--- src/rtl/mips_pkg.sv ---
// Shared MIPS core definitions: datapath widths, load type codes and the
// hardwired zero register.
package mips_pkg;
    localparam int DATA_W = 32;
    localparam int ADDR_W = 5;

    localparam logic [2:0] LT_W  = 3'd0;
    localparam logic [2:0] LT_H  = 3'd1;
    localparam logic [2:0] LT_HU = 3'd2;
    localparam logic [2:0] LT_B  = 3'd3;
    localparam logic [2:0] LT_BU = 3'd4;

    localparam logic [ADDR_W-1:0] REG_ZERO = '0;
endpackage

--- src/rtl/mem_wb_stage_if.sv ---
// Signal bundle between the memory stage / decode (master) and the MEM/WB
// stage (slave), including the register file write port it drives.
interface mem_wb_stage_if;
    import mips_pkg::*;

    // in_valid qualifies the in_* payload for one cycle; there is no ready,
    // the stage accepts every cycle and flush overrides in_valid.
    logic              in_valid;
    logic              flush;
    logic              in_reg_wr;
    logic              in_mem_to_reg;
    logic [2:0]        in_load_type;
    logic [1:0]        in_byte_off;
    logic [DATA_W-1:0] in_alu_result;
    logic [DATA_W-1:0] in_mem_rdata;
    logic [ADDR_W-1:0] in_dest;
    logic [ADDR_W-1:0] id_rs;
    logic [ADDR_W-1:0] id_rt;

    logic              wr;
    logic [ADDR_W-1:0] addr3;
    logic [DATA_W-1:0] data3;
    logic              fwd_rs_hit;
    logic              fwd_rt_hit;
    logic              align_err;
    logic [31:0]       retired;

    modport master (
        output in_valid, flush, in_reg_wr, in_mem_to_reg, in_load_type,
               in_byte_off, in_alu_result, in_mem_rdata, in_dest, id_rs, id_rt,
        input  wr, addr3, data3, fwd_rs_hit, fwd_rt_hit, align_err, retired
    );

    modport slave (
        input  in_valid, flush, in_reg_wr, in_mem_to_reg, in_load_type,
               in_byte_off, in_alu_result, in_mem_rdata, in_dest, id_rs, id_rt,
        output wr, addr3, data3, fwd_rs_hit, fwd_rt_hit, align_err, retired
    );
endinterface

--- src/rtl/load_extend.sv ---
// Combinational load lane extraction (little-endian) with sign/zero extension
// and alignment check. Reserved load codes are treated as word loads.
module load_extend
    import mips_pkg::*;
(
    input  logic [DATA_W-1:0] rdata,
    input  logic [2:0]        load_type,
    input  logic [1:0]        byte_off,
    output logic [DATA_W-1:0] ext_data,
    output logic              misaligned
);
    logic [7:0]  lane_b;
    logic [15:0] lane_h;

    always_comb begin
        lane_b = rdata[7:0];
        case (byte_off)
            2'd0: lane_b = rdata[7:0];
            2'd1: lane_b = rdata[15:8];
            2'd2: lane_b = rdata[23:16];
            2'd3: lane_b = rdata[31:24];
            default: lane_b = rdata[7:0];
        endcase
        lane_h = byte_off[1] ? rdata[31:16] : rdata[15:0];
    end

    always_comb begin
        ext_data   = rdata;
        misaligned = 1'b0;
        case (load_type)
            LT_B: ext_data = {{24{lane_b[7]}}, lane_b};
            LT_BU: ext_data = {24'd0, lane_b};
            LT_H: begin
                ext_data   = {{16{lane_h[15]}}, lane_h};
                misaligned = byte_off[0];
            end
            LT_HU: begin
                ext_data   = {16'd0, lane_h};
                misaligned = byte_off[0];
            end
            default: begin
                ext_data   = rdata;
                misaligned = (byte_off != 2'd0);
            end
        endcase
    end
endmodule

--- src/rtl/mem_wb_stage.sv ---
// MEM/WB pipeline register: selects and extends the result ahead of capture,
// drives the register file write port, forwarding hits and retire count.
module mem_wb_stage
    import mips_pkg::*;
(
    input  logic           clk,
    input  logic           rst_n,
    mem_wb_stage_if.slave  bus
);
    logic [DATA_W-1:0] ext_data;
    logic              misaligned;
    logic [DATA_W-1:0] sel_data;
    logic              capture;
    logic              cap_err;

    logic              v_q;
    logic              reg_wr_q;
    logic              align_err_q;
    logic [ADDR_W-1:0] dest_q;
    logic [DATA_W-1:0] data_q;
    logic [31:0]       retired_q;

    load_extend u_load_extend (
        .rdata      (bus.in_mem_rdata),
        .load_type  (bus.in_load_type),
        .byte_off   (bus.in_byte_off),
        .ext_data   (ext_data),
        .misaligned (misaligned)
    );

    assign capture  = bus.in_valid & ~bus.flush;
    assign sel_data = bus.in_mem_to_reg ? ext_data : bus.in_alu_result;
    assign cap_err  = capture & bus.in_mem_to_reg & misaligned;

    always_ff @(posedge clk or negedge rst_n) begin
        if (!rst_n) begin
            v_q         <= 1'b0;
            reg_wr_q    <= 1'b0;
            align_err_q <= 1'b0;
            dest_q      <= '0;
            data_q      <= '0;
            retired_q   <= '0;
        end else begin
            v_q         <= capture;
            align_err_q <= cap_err;
            if (capture) begin
                reg_wr_q <= bus.in_reg_wr;
                dest_q   <= bus.in_dest;
                data_q   <= sel_data;
            end
            // Counts what currently occupies the stage, as it leaves it.
            if (v_q & ~align_err_q)
                retired_q <= retired_q + 32'd1;
        end
    end

    assign bus.wr         = v_q & reg_wr_q & ~align_err_q & (dest_q != REG_ZERO);
    assign bus.addr3      = dest_q;
    assign bus.data3      = data_q;
    assign bus.align_err  = align_err_q;
    assign bus.retired    = retired_q;
    assign bus.fwd_rs_hit = bus.wr & (dest_q == bus.id_rs);
    assign bus.fwd_rt_hit = bus.wr & (dest_q == bus.id_rt);
endmodule

--- src/flat_wrapper.sv ---
// flat-port wrapper written by rule: the top's interface ports become plain ports
module mem_wb_stage_flat import mips_pkg::*;
  (clk, rst_n, bus_in_valid, bus_flush, bus_in_reg_wr, bus_in_mem_to_reg, bus_in_load_type, bus_in_byte_off, bus_in_alu_result, bus_in_mem_rdata, bus_in_dest, bus_id_rs, bus_id_rt, bus_wr, bus_addr3, bus_data3, bus_fwd_rs_hit, bus_fwd_rt_hit, bus_align_err, bus_retired);
  mem_wb_stage_if bus_i ();
  input  logic clk;
  input  logic rst_n;
  input wire logic [$bits(bus_i.in_valid)-1:0] bus_in_valid;
  input wire logic [$bits(bus_i.flush)-1:0] bus_flush;
  input wire logic [$bits(bus_i.in_reg_wr)-1:0] bus_in_reg_wr;
  input wire logic [$bits(bus_i.in_mem_to_reg)-1:0] bus_in_mem_to_reg;
  input wire logic [$bits(bus_i.in_load_type)-1:0] bus_in_load_type;
  input wire logic [$bits(bus_i.in_byte_off)-1:0] bus_in_byte_off;
  input wire logic [$bits(bus_i.in_alu_result)-1:0] bus_in_alu_result;
  input wire logic [$bits(bus_i.in_mem_rdata)-1:0] bus_in_mem_rdata;
  input wire logic [$bits(bus_i.in_dest)-1:0] bus_in_dest;
  input wire logic [$bits(bus_i.id_rs)-1:0] bus_id_rs;
  input wire logic [$bits(bus_i.id_rt)-1:0] bus_id_rt;
  output wire logic [$bits(bus_i.wr)-1:0] bus_wr;
  output wire logic [$bits(bus_i.addr3)-1:0] bus_addr3;
  output wire logic [$bits(bus_i.data3)-1:0] bus_data3;
  output wire logic [$bits(bus_i.fwd_rs_hit)-1:0] bus_fwd_rs_hit;
  output wire logic [$bits(bus_i.fwd_rt_hit)-1:0] bus_fwd_rt_hit;
  output wire logic [$bits(bus_i.align_err)-1:0] bus_align_err;
  output wire logic [$bits(bus_i.retired)-1:0] bus_retired;
  assign bus_i.in_valid = bus_in_valid;
  assign bus_i.flush = bus_flush;
  assign bus_i.in_reg_wr = bus_in_reg_wr;
  assign bus_i.in_mem_to_reg = bus_in_mem_to_reg;
  assign bus_i.in_load_type = bus_in_load_type;
  assign bus_i.in_byte_off = bus_in_byte_off;
  assign bus_i.in_alu_result = bus_in_alu_result;
  assign bus_i.in_mem_rdata = bus_in_mem_rdata;
  assign bus_i.in_dest = bus_in_dest;
  assign bus_i.id_rs = bus_id_rs;
  assign bus_i.id_rt = bus_id_rt;
  assign bus_wr = bus_i.wr;
  assign bus_addr3 = bus_i.addr3;
  assign bus_data3 = bus_i.data3;
  assign bus_fwd_rs_hit = bus_i.fwd_rs_hit;
  assign bus_fwd_rt_hit = bus_i.fwd_rt_hit;
  assign bus_align_err = bus_i.align_err;
  assign bus_retired = bus_i.retired;
  mem_wb_stage u_core (.clk(clk), .rst_n(rst_n), .bus(bus_i));
endmodule
--- config.mk ---
export PLATFORM = ihp-sg13g2
export DESIGN_NAME = mem_wb_stage_flat
export DESIGN_NICKNAME = d
export VERILOG_FILES = /design/src/rtl/mips_pkg.sv /design/src/rtl/mem_wb_stage_if.sv /design/src/rtl/load_extend.sv /design/src/rtl/mem_wb_stage.sv /design/src/flat_wrapper.sv
export SDC_FILE = /design/constraint.sdc
export NUM_CORES = 1
export LEC_CHECK = 0
export ABC_AREA = 0
export BUFFER_PORTS_ARGS = -buffer_cell sg13g2_buf_2
export CORE_ASPECT_RATIO = 1.4
export CORE_MARGIN = 22
export CORE_UTILIZATION = 55
export CTS_BUF_LIST = sg13g2_buf_16
export DETAILED_ROUTE_END_ITERATION = 16
export PLACE_DENSITY = 0.87
export SYNTH_ARGS = -nofsm -noshare
export SYNTH_HDL_FRONTEND = slang
export SYNTH_SLANG_ARGS = --single-unit
export TNS_END_PERCENT = 100
--- constraint.sdc ---
create_clock -name clk -period 3.6 [get_ports clk]
set_clock_uncertainty 0.05 [all_clocks]
set_input_delay 0.54 -clock clk [delete_from_list [all_inputs] [get_ports clk]]
set_output_delay 0.54 -clock clk [all_outputs]
set_load 0.03 [all_outputs]
# [After elaboration in Yosys (flattened, before gate mapping)]
# Cells that the tools add are included.
[totals] reg_bits=72 input_bits=90 wordCells=37
[classes] n_addsub=1 eq_ne=9 n_mux=5 bitwise=11 reduce_logical=5
[op_table] cell="$pmux 32 s4" n=1
[op_table] cell="$add 32x1->32 const B" n=1
[op_table] cell="$mux 32" n=1
[op_table] cell="$pmux 8 s4" n=1
[op_table] cell="$mux 16" n=1
[op_table] cell="$eq 5x5->1" n=2
[op_table] cell="$and 1x1->1" n=9
[op_table] cell="$eq 3x2->1 const B" n=2
[op_table] cell="$reduce_bool 5->1" n=1
[op_table] cell="$eq 2x2->1 const B" n=2
[op_table] cell="$reduce_or 2->1" n=2
[op_table] cell="$eq 3x1->1 const B" n=1
[op_table] cell="$eq 3x3->1 const B" n=1
[op_table] cell="$eq 2x1->1 const B" n=1
[op_table] cell="$logic_not 2->1" n=1
[op_table] cell="$not 1->1" n=2
[op_table] cell="$pmux 1 s2" n=1
[op_table] cell="$reduce_bool 2->1" n=1

# [Longest topological paths before layout]
# Gate-level depths: netlist (run 1).
[depth] depth_word=4 ltp_mapped=8 depth_no_buf=6

# [Modules after synthesis]
# Synthesis (run 1) repeated with hierarchy kept, for this count alone.
[unflattened] hier_cells=487 hier_area_um2=7774.7
[modules_own_cells] module="mem_wb_stage" instances=1 cells_each=336 area_per_inst_um2=6161.7
[modules_own_cells] module="load_extend" instances=1 cells_each=151 area_per_inst_um2=1613.0

# [Least setup slack after synthesis (run 1)]
# OpenSTA, ideal clock, no wires.
[synth_path] kind="in2out" startpoint="in bus_id_rt[1]" endpoint="out bus_fwd_rt_hit" arrival_ns=1.164 required_ns=3.010 slack_ns=1.846 cell_stages=3 path_buffers=0 path_cell_list="xnor2_1 -> nand3_1 -> nor4_1"
[synth_between] elab_chain_len=2
[synth_rtl] element="start, declared" line_no="flat_wrapper.sv:17" rtl="input wire logic [$bits(bus_i.id_rt)-1:0] bus_id_rt;"
[synth_rtl] element="$eq 5x5->1" line_no="mem_wb_stage.sv:63" rtl="assign bus.fwd_rt_hit = bus.wr & (dest_q == bus.id_rt);"
[synth_rtl] element="$and 1x1->1" line_no="mem_wb_stage.sv:63"
[synth_rtl] element="end, declared" line_no="flat_wrapper.sv:22" rtl="output wire logic [$bits(bus_i.fwd_rt_hit)-1:0] bus_fwd_rt_hit;"
# Every way passes these cells.

# [Worst setup path after layout (run 1)]
[layout_path] startpoint="reg u_core.align_err_q, in the netlist u_core.bus.align_err" endpoint="out bus_fwd_rt_hit"
[layout_between] elab_chain_len=4
[layout_rtl] element="start, declared" line_no="mem_wb_stage.sv:18" rtl="logic align_err_q;"
[layout_rtl] element="start signal, assigned" line_no="mem_wb_stage.sv:45" rtl="align_err_q <= cap_err;"
[layout_rtl] element="$not 1->1" line_no="mem_wb_stage.sv:57" rtl="assign bus.wr = v_q & reg_wr_q & ~align_err_q & (dest_q != REG_ZERO);"
[layout_rtl] element="$and 1x1->1 (2 in series)" line_no="mem_wb_stage.sv:57"
[layout_rtl] element="$and 1x1->1" line_no="mem_wb_stage.sv:63"
# Every way passes these cells.

==> results.md, run 1 <==
- Root Buffer: buf_16
- Buf/Inv on CP: 1
- Reg2reg end: u_core.bus.retired[18]
- Worst Setup End Kind: primary output
- Most frequent cells in the layout: buf_2, o21ai_1, nand2_1, dfrbpq_1, buf_1
- Tmin final: 1960 ps
- GRT Overall Usage: approximately 11%
- Input/output buffers: ~160
- Sequential Power Share: 47.9%
- Worst path top cell family by delay: simple AND/OR/NAND/NOR gates
- Clock tree buffer depth: 2
- Fin crit share: 54.5%
- Clock latency on the worst-skew pair: between 200 and 250 ps
- Io pins: 163
- DIE HEIGHT: 184 um
- Core area: roughly 14000 um^2
- Logic pwr share: approximately 15%
- Gpl congestion: 0.602
- Hold Path End: u_core.bus.data3[6]
- Total Wirelength: 21000 um
- Routed length per instance: 30.0 um
- Switching Share: 22.0%
- WP depth: 4
- Worst min path class: flip-flop to flip-flop
- Fin nets: 786
- Depth of the CTS H-tree: 4
- Maximum vdd ir drop: 0.00321 V
- Share of post-route cells with drive strength above 1: 26.5%
- Status: finished, violations left
- Final ANT Viol Nets: 0
- Reg clk slew, reported paths: roughly 20 ps
- Post-synth cell types: 30
- Largest net degree at the start of global routing: 17
- DR pass1 iterations: 4
- CP Cell Sequence: nor2b_1, nand3_1, nor4_1, buf_2
- Crit-path slowest cell: nor2b_1
- Clk network pwr share: 37.1%
- Psw: 572 uW
- Post-CTS setup buffer count: 0
- CP Class: flip-flop to primary output
- YS warnings: 1
- Finished Cell Area: between 10000 and 15000 um^2
- Setup Viol. Count Final: 0
- Post-synthesis sequential element count: 72
- Worst Max-Slew Pin Slew: ~440 ps
- Vias in the first global route: 4365
- TritonCTS clock tree: done
- Synthesized cell area: 7720 um^2
- Placed cell areas: slightly above 9000 um^2
- Die Wd: about 140 um
- Slew Viols, Final: 0
- Most common cell after layout, fill and taps aside: buf_2
- Max Fclk: 510 MHz
- Max incr delay on CP: 280 ps
- Mapped Cells: 503
- DR vias/cell: 6.43
- Mapped Avg Cell Area: 15.3 um^2
- Worst-case headroom to the max-slew limit: a little over 80%
- Non-filler cells, final: 702
- Startpoint types: flip-flop
- R2R Setup Slk: 1790 ps
- Worst r2r src: u_core.bus.align_err
- Setup repair after global routing missed its margin: false
- Vias: 4511
- Row cnt: 36
- Failing checks: fanout limit
- Post-CTS resize count: 0
- Hold depth: 2
- CP max FO: 8
- WHS: 236 ps
- Max Cap Viol: 0
- Tapcell Cnt: 0
- Initial antenna violation count: 0
- Hold Path Origin: u_core.bus.data3[6]
- Register area share after synthesis: 45.7%
- TNS Setup: 0 ps
- Die area: 26500 um^2
- Hold violation total from the final report: 0
- Diode count: 0
- Leakage power: about 0.3 uW
- Cell area power density: 260 nW/um^2
- Congestion Overflow GR: 0
- DP Cell Count: about 680
- Worst Path Arrival: 1370 ps
- DRC: 0
- Area growth syn-to-layout: 30.1%
- Starting Density: 56.8%
- Synth Net Count: about 590
- Clk sinks: 72
- Iteration-0 DRC Markers: approximately 430
- Cts bufs inserted: 17
- Max-fanout violation count: 1
- First-pass GRT wire length: 31700 um
- Reg2reg path depth: 6
- # hold bufs at CTS: 0
- Hpwl dp: 16800 um
- Critical Path RT: 3010 ps
- Internal: 2030 uW
-- Yosys cell counts (all sizes together) --
cell type / instances / share of area (%)
o21ai: 83 / 9.8
nand2: 80 / 7.5
dfrbpq: 72 / 46
buf: 38 / 4.2
xnor2: 32 / 6.0
a21oi: 28 / 3.3
inv: 24 / 1.7
or2: 18 / 2.1
a22oi: 17 / 2.4
nand3: 15 / 1.8
nor3: 13 / 1.5
nand4: 12 / 1.7
xor2: 12 / 2.3
nor2b: 11 / 1.3
nor4: 10 / 2.3
a221oi: 7 / 1.3
and2: 7 / 0.82
mux2: 7 / 1.6
nor2: 6 / 0.61
and4: 3 / 0.56
a21o: 2 / 0.33
nand2b: 2 / 0.24
nand3b: 2 / 0.33
and3: 1 / 0.16
mux4: 1 / 0.49
-- power groups by stage --
stage / combinational (uW) / clock (uW) / sequential, uW
final: 392 / 967 / 1250
after global routing: 421 / 1000 / 1260
after CTS: 392 / 972 / 1250
after detailed placement: 388 / 0 / 1260
after global placement: 380 / 0 / 1250
after floorplan: 141 / 0 / 1330
-- stage by stage --
stage / total power [uW] / util [%] / setup WS, ps
floorplan: 1470 / - / 1850
global placement: 1630 / 67.9 / 1590
detailed placement: 1640 / 67.9 / 1480
CTS: 2610 / 73.9 / 1640
global route: 2680 / 73.9 / 1510
finish: 2610 / 73.9 / 1640
-- tightest hold or removal path: cells and delay by family, from the launching register on --
| family | cells | cell delay [ps] |
|---|---|---|
| AO/OA/AOI/OAI | 1 | 40 |
| AND/OR/NAND/NOR | 1 | 40 |
| flip-flops | 1 | 170 |
-- worst max-delay path by stage --
stage	from	end	slack (ps)
floorplan	bus_id_rt[1]	bus_fwd_rt_hit	1850
global placement	bus_in_byte_off[1]	u_core.bus.data3[6]	1590
detailed placement	bus_flush	u_core.bus.data3[3]	1480
CTS	u_core.bus.align_err	bus_fwd_rt_hit	1640
global route	u_core.bus.align_err	bus_fwd_rt_hit	1510
finish	u_core.bus.align_err	bus_fwd_rt_hit	1640
-- registers in the layout, indices dropped and copies added (netlist names) --
register / count
u_core.bus.addr3: 5
u_core.bus.data3: 32
u_core.bus.align_err: 1
u_core.bus.retired: 32
u_core.reg_wr_q: 1
u_core.v_q: 1
-- layer usage --
metal,GRT usage [%],wire length (um)
Metal5,0,4
Metal4,0.954,1550
Metal3,14.3,8290
Metal2,30.6,11200
-- kinds of logic (layout without fill, tap and decap cells) --
logic type      count (synthesis)  count (layout)  synth area share [%]
compound gates                137             137                  17.1
xor+xnor                       44              44                  8.28
buf+inv                        62             261                  5.90
flops                          72              72                  45.7
mux                             8               8                  2.14
simple gates                  180             180                  20.9
-- cell type report --
| type | count | area [um^2] |
|---|---|---|
| multi-input cells | 369 | 3740 |
| fillers | 619 | 3550 |
| flip-flops and latches | 72 | 3530 |
| repair buffers | 212 | 1830 |
| clock buffers | 17 | 771 |
| inverters | 24 | 131 |
| clock inverters | 8 | 43.5 |
Power figures use the tool's default switching activity.
==> run 2, diff against run 1 <==
--- a/config.mk
+++ b/config.mk
@@ -9,10 +9,10 @@
 export BUFFER_PORTS_ARGS = -buffer_cell sg13g2_buf_2
 export CORE_ASPECT_RATIO = 1.4
 export CORE_MARGIN = 22
-export CORE_UTILIZATION = 55
+export CORE_UTILIZATION = 47
 export CTS_BUF_LIST = sg13g2_buf_16
 export DETAILED_ROUTE_END_ITERATION = 16
-export PLACE_DENSITY = 0.87
+export PLACE_DENSITY = 0.78
 export SYNTH_ARGS = -nofsm -noshare
 export SYNTH_HDL_FRONTEND = slang
 export SYNTH_SLANG_ARGS = --single-unit
==> constraint.sdc (replaced) <==
create_clock -name clk -period 1.7 [get_ports clk]
set_clock_uncertainty 0.05 [all_clocks]
set_input_delay 0.255 -clock clk [delete_from_list [all_inputs] [get_ports clk]]
set_output_delay 0.255 -clock clk [all_outputs]
set_load 0.03 [all_outputs]
==> run 2 against run 1 <==
Net effect:
- the flow still finishes with violations (fanout limit)
- via count is 3.7% lower
- clock power grew 110%
- sequential cell count is the same
- count of clock-buffer cells in the layout unchanged
- register-to-register slack worse by 1600 ps
- sequential share of layout area is 0.25 points lower
- critical path type unchanged
==> results.md, run 2 (synthesis results as in run 1) <==
- Status: finished, violations left
- Failing checks: fanout limit
- Slew Viols, Final: 0
- CP max FO: 5
- Fin nets: 793
- Setup Viol. Count Final: 0
- TritonCTS clock tree: done
- Die Wd: 152 um
- Max-fanout violation count: 1
- Vias in the first global route: 4289
- Total Wirelength: about 21000 um
- Worst min path class: primary input to flip-flop
- Most common cell after layout, fill and taps aside: buf_2
- Row cnt: 39
- R2R Setup Slk: 190 ps
- Worst Max-Slew Pin Slew: 385 ps
- First-pass GRT wire length: 31200 um
- Diode count: 0
- # hold bufs at CTS: 0
- Fin crit share: 90.8%
- TNS Setup: 0 ps
- Tapcell Cnt: 0
- DRC: 0
- CP Class: flip-flop to primary output
- Worst Setup End Kind: primary output
- Routed length per instance: 29.5 um
- Critical path startpoint: u_core.v_q
- GRT Overall Usage: 9.53%
- Setup repair after global routing missed its margin: false
- Critical Path RT: 1390 ps
- Iteration-0 DRC Markers: 277
- CP endpoint: bus_fwd_rs_hit
- Hpwl dp: 17400 um
- Hold depth: 2
- Reg clk slew, reported paths: around 20 ps
- Hold violation total from the final report: 0
- Worst Path Arrival: 1240 ps
- DR vias/cell: about 6.1
- Congestion Overflow GR: 0
- Finished Cell Area: 10100 um^2
- Core area: 15900 um^2
- Leakage power: around 0.44 uW
- Final ANT Viol Nets: 0
- Starting Density: 48.5%
- Vias: around 4300
- Maximum vdd ir drop: roughly 0.012 V
- Io pins: between 150 and 200
- Reg2reg path depth: 6
- Input/output buffers: 162
- Post-CTS resize count: 0
- Tmin final: 1540 ps
- Gpl congestion: 0.601
- Worst-case headroom to the max-slew limit: 84.6%
- Die area: approximately 30000 um^2
- Cell area power density: 544 nW/um^2
- Initial antenna violation count: 0
- Placed cell areas: 9300 um^2
- Reg2reg end: u_core.bus.retired[29]
- Cts bufs inserted: 17
- Clock tree buffer depth: 2
- Largest net degree at the start of global routing: 17
- Post-CTS setup buffer count: 0
- Most frequent cells in the layout: buf_2, o21ai_1, nand2_1, dfrbpq_1, buf_1
- Startpoint types: flip-flop
- Max Fclk: approximately 650 MHz
- Depth of the CTS H-tree: 4
- Final Core Density: a little under two thirds
- Area growth syn-to-layout: 31.0%
- DR pass1 iterations: 4
- Max Cap Viol: 0
- Worst r2r src: u_core.bus.retired[7]
- Clock latency on the worst-skew pair: 210 ps
- Root Buffer: buf_16
- Clk sinks: 72
- DIE HEIGHT: 196 um
- Share of post-route cells with drive strength above 1: a little over a quarter
## run 2: cell count changes in the layout (fill, tap and decap cells not counted), sizes merged
cell,previous run,this run
buf,229,236
## run 2: critical path: stages, from the launching register on
cell and delay (ps):
dfrbpq_1 160, nor2b_1 160, buf_1 170, nand3_1 160, nor4_1 210, buf_2 170
## run 2: metal layers
metal	GRT usage, %	vias up	routed length [um]	share of wire [%]
Metal5	0	-	0	0
Metal4	0.244	0	1140	5.4
Metal3	13.5	180	8520	41
Metal2	25.9	1959	11300	54
Metal1	-	2204	-	-
## run 2: power by group
part	total [uW]	switching (uW)	internal, uW
registers	2640	99.9	2540
clock network	2040	581	1450
logic	828	510	318
total	5500	1190	4310
## run 2: layout make-up
| class | instances | area (um^2) |
|---|---|---|
| clock buffer | 17 | 771 |
| clock inverter | 8 | 43.5 |
| fill | 823 | 5810 |
| inverter | 24 | 131 |
| multi-input combinational | 369 | 3740 |
| sequential | 72 | 3530 |
| timing repair buffer | 219 | 1900 |
## run 2: worst min path at each step
stage / startpoint / end
after floorplan: u_core.reg_wr_q / u_core.reg_wr_q
after global placement: u_core.bus.data3[5] / u_core.bus.data3[5]
after detailed placement: u_core.bus.data3[1] / u_core.bus.data3[1]
after CTS: bus_in_dest[2] / u_core.bus.addr3[2]
after global routing: bus_in_dest[2] / u_core.bus.addr3[2]
final: bus_in_dest[2] / u_core.bus.addr3[2]
## run 2: per-stage QoR
step                power [uW]  hold slack, ps  cells  setup WS [ps]
detailed placement        3490             225    684            224
global route              5680             167    709           20.7
CTS                       5540             171    709            126
global placement          3470             223    684            298
finish                    5500             184    709            156
floorplan                 3110             249    503            316
==> run 3, diff against run 2 <==
==> constraint.sdc (replaced) <==
create_clock -name clk -period 1.3 [get_ports clk]
set_clock_uncertainty 0.05 [all_clocks]
set_input_delay 0.195 -clock clk [delete_from_list [all_inputs] [get_ports clk]]
set_output_delay 0.195 -clock clk [all_outputs]
set_load 0.03 [all_outputs]
==> run 3 against run 2 <==
Net effect:
- cell count is 5.2% higher
- the flow finishes with violations (fanout limit, setup timing)
- die area stayed put
- sequential cell count stayed put
==> results.md, run 3 (synthesis results as in run 1) <==
- CP max FO: 7
- Final ANT Viol Nets: 0
- Worst slack at placement: -90.3 ps
- Tmin final: roughly 1300 ps
- Final Core Density: 66.5%
- Fin worst setup slack: -32.0 ps
- Starting Density: 48.5%
- Total Wirelength: ~23000 um
- Setup Viol. Count Final: 4
- DIE HEIGHT: slightly below 200 um
- Slew Viols, Final: 0
- Clk sinks: 72
- Clock tree buffer depth: 2
- First-pass GRT wire length: ~33000 um
- Finished Cell Area: about 11000 um^2
- Vias in the first global route: 4547
- Fin nets: ~820
- DR pass1 iterations: 5
- Critical Path RT: 1330 ps
- Iteration-0 DRC Markers: ~390
- Reg clk slew, reported paths: 20 ps
- Io pins: about 160
- Depth of the CTS H-tree: 4
- Most frequent cells in the layout: buf_2, o21ai_1, nand2_1, buf_1, dfrbpq_1
- Fin crit share: 102%
- TritonCTS clock tree: done
- Initial antenna violation count: 0
- Worst-case headroom to the max-slew limit: 85.7%
- Tapcell Cnt: 0
- Failing checks: fanout limit, setup timing
- Die Wd: around 150 um
- Clock latency on the worst-skew pair: 210 ps
- Input/output buffers: between 150 and 200
- Hpwl dp: 18000 um
- Diode count: 0
- Routed length per instance: 30.3 um
- Fill count: 791
- Share of post-route cells with drive strength above 1: between 30% and 40%
- Worst Max-Slew Pin Slew: between 300 and 400 ps
- DRC: 0
- Area growth syn-to-layout: 37.2%
- Row cnt: 39
- Max Fclk: roughly 750 MHz
- # hold bufs at CTS: 0
- Gpl congestion: 0.610
- GRT Overall Usage: 10.0%
- Max-fanout violation count: 1
- Vias: roughly 4700
- Cts bufs inserted: 17
- DR vias/cell: 6.33
- Setup repair after global routing missed its margin: true
- Largest net degree at the start of global routing: 17
- Most common cell after layout, fill and taps aside: buf_2
- Cell area power density: 691 nW/um^2
- Startpoint types: flip-flop
- Leakage power: 0.413 uW
- Worst min path class: primary input to flip-flop
- CP Class: flip-flop to flip-flop
- Core area: around 16000 um^2
- Placed cell areas: 9500 um^2
- Worst Setup End Kind: flip-flop
- Hold violation total from the final report: 0
- Worst Path Arrival: 1370 ps
- Maximum vdd ir drop: 0.0402 V
- Max Cap Viol: 0
- Root Buffer: buf_16
- Status: finished, violations left
- Die area: 29800 um^2
- Congestion Overflow GR: 0
==> run 3: layout make-up <==
class	count	area, um^2	share of cell area [%]
multi-input combinational	369	3800	35.9
inverter	24	132	1.25
timing repair buffer	250	2260	21.4
sequential	72	3550	33.5
clock buffer	17	771	7.28
clock inverter	14	76.2	0.720
==> run 3: worst paths after layout <==
check / start / endpoint / slack (ps) / cells past startpoint
hold reg to reg: u_core.bus.data3[5] / u_core.bus.data3[5] / 230 / 2
setup / recovery: u_core.v_q / u_core.bus.retired[22] / -30 / 7
max in group asynchronous: rst_n / u_core.bus.data3[11] / 610 / 3
min in group asynchronous: rst_n / u_core.bus.data3[19] / 190 / 1
setup reg to reg: u_core.v_q / u_core.bus.retired[22] / -30 / 7
hold / removal: bus_in_dest[4] / u_core.bus.addr3[4] / 120 / 2
==> run 3: critical path, stage by stage, from the launching register on <==
cell and delay [ps]:
dfrbpq_1 160, nor2b_2 120, buf_2 100, nand3_1 140, nor4_2 180, buf_4 180
nand4_1 130, xnor2_1 140
==> run 3: metrics by stage <==
step | total power [uW] | TNS, ps | hold WS, ps | cells
floorplan | 4090 | 0 | 242 | 503
global placement | 4570 | 0 | 220 | 698
detailed placement | 4600 | -350 | 226 | 699
CTS | 7330 | -48.0 | 111 | 737
global route | 7550 | -782 | 112 | 746
finish | 7310 | -60.1 | 124 | 746
==> run 3: power breakdown <==
part / internal [uW] / switching (uW)
Sequential: 3340 / 134
Clock: 1920 / 785
Combinational: 444 / 696
Total: 5700 / 1610
==> run 3: metal layers <==
layer	wire (um)	up-vias	global-route usage, %
Metal1	-	2268	-
Metal2	11600	2210	26.8
Metal3	9480	240	14.5
Metal4	1480	6	0.244
Metal5	25	-	0
==> run 3: what timing repair did <==
action,in CTS,in global routing
setup buffers,7,10
endpoints found under the setup margin,13,19
pin swaps,6,18
gates resized for setup,12,16
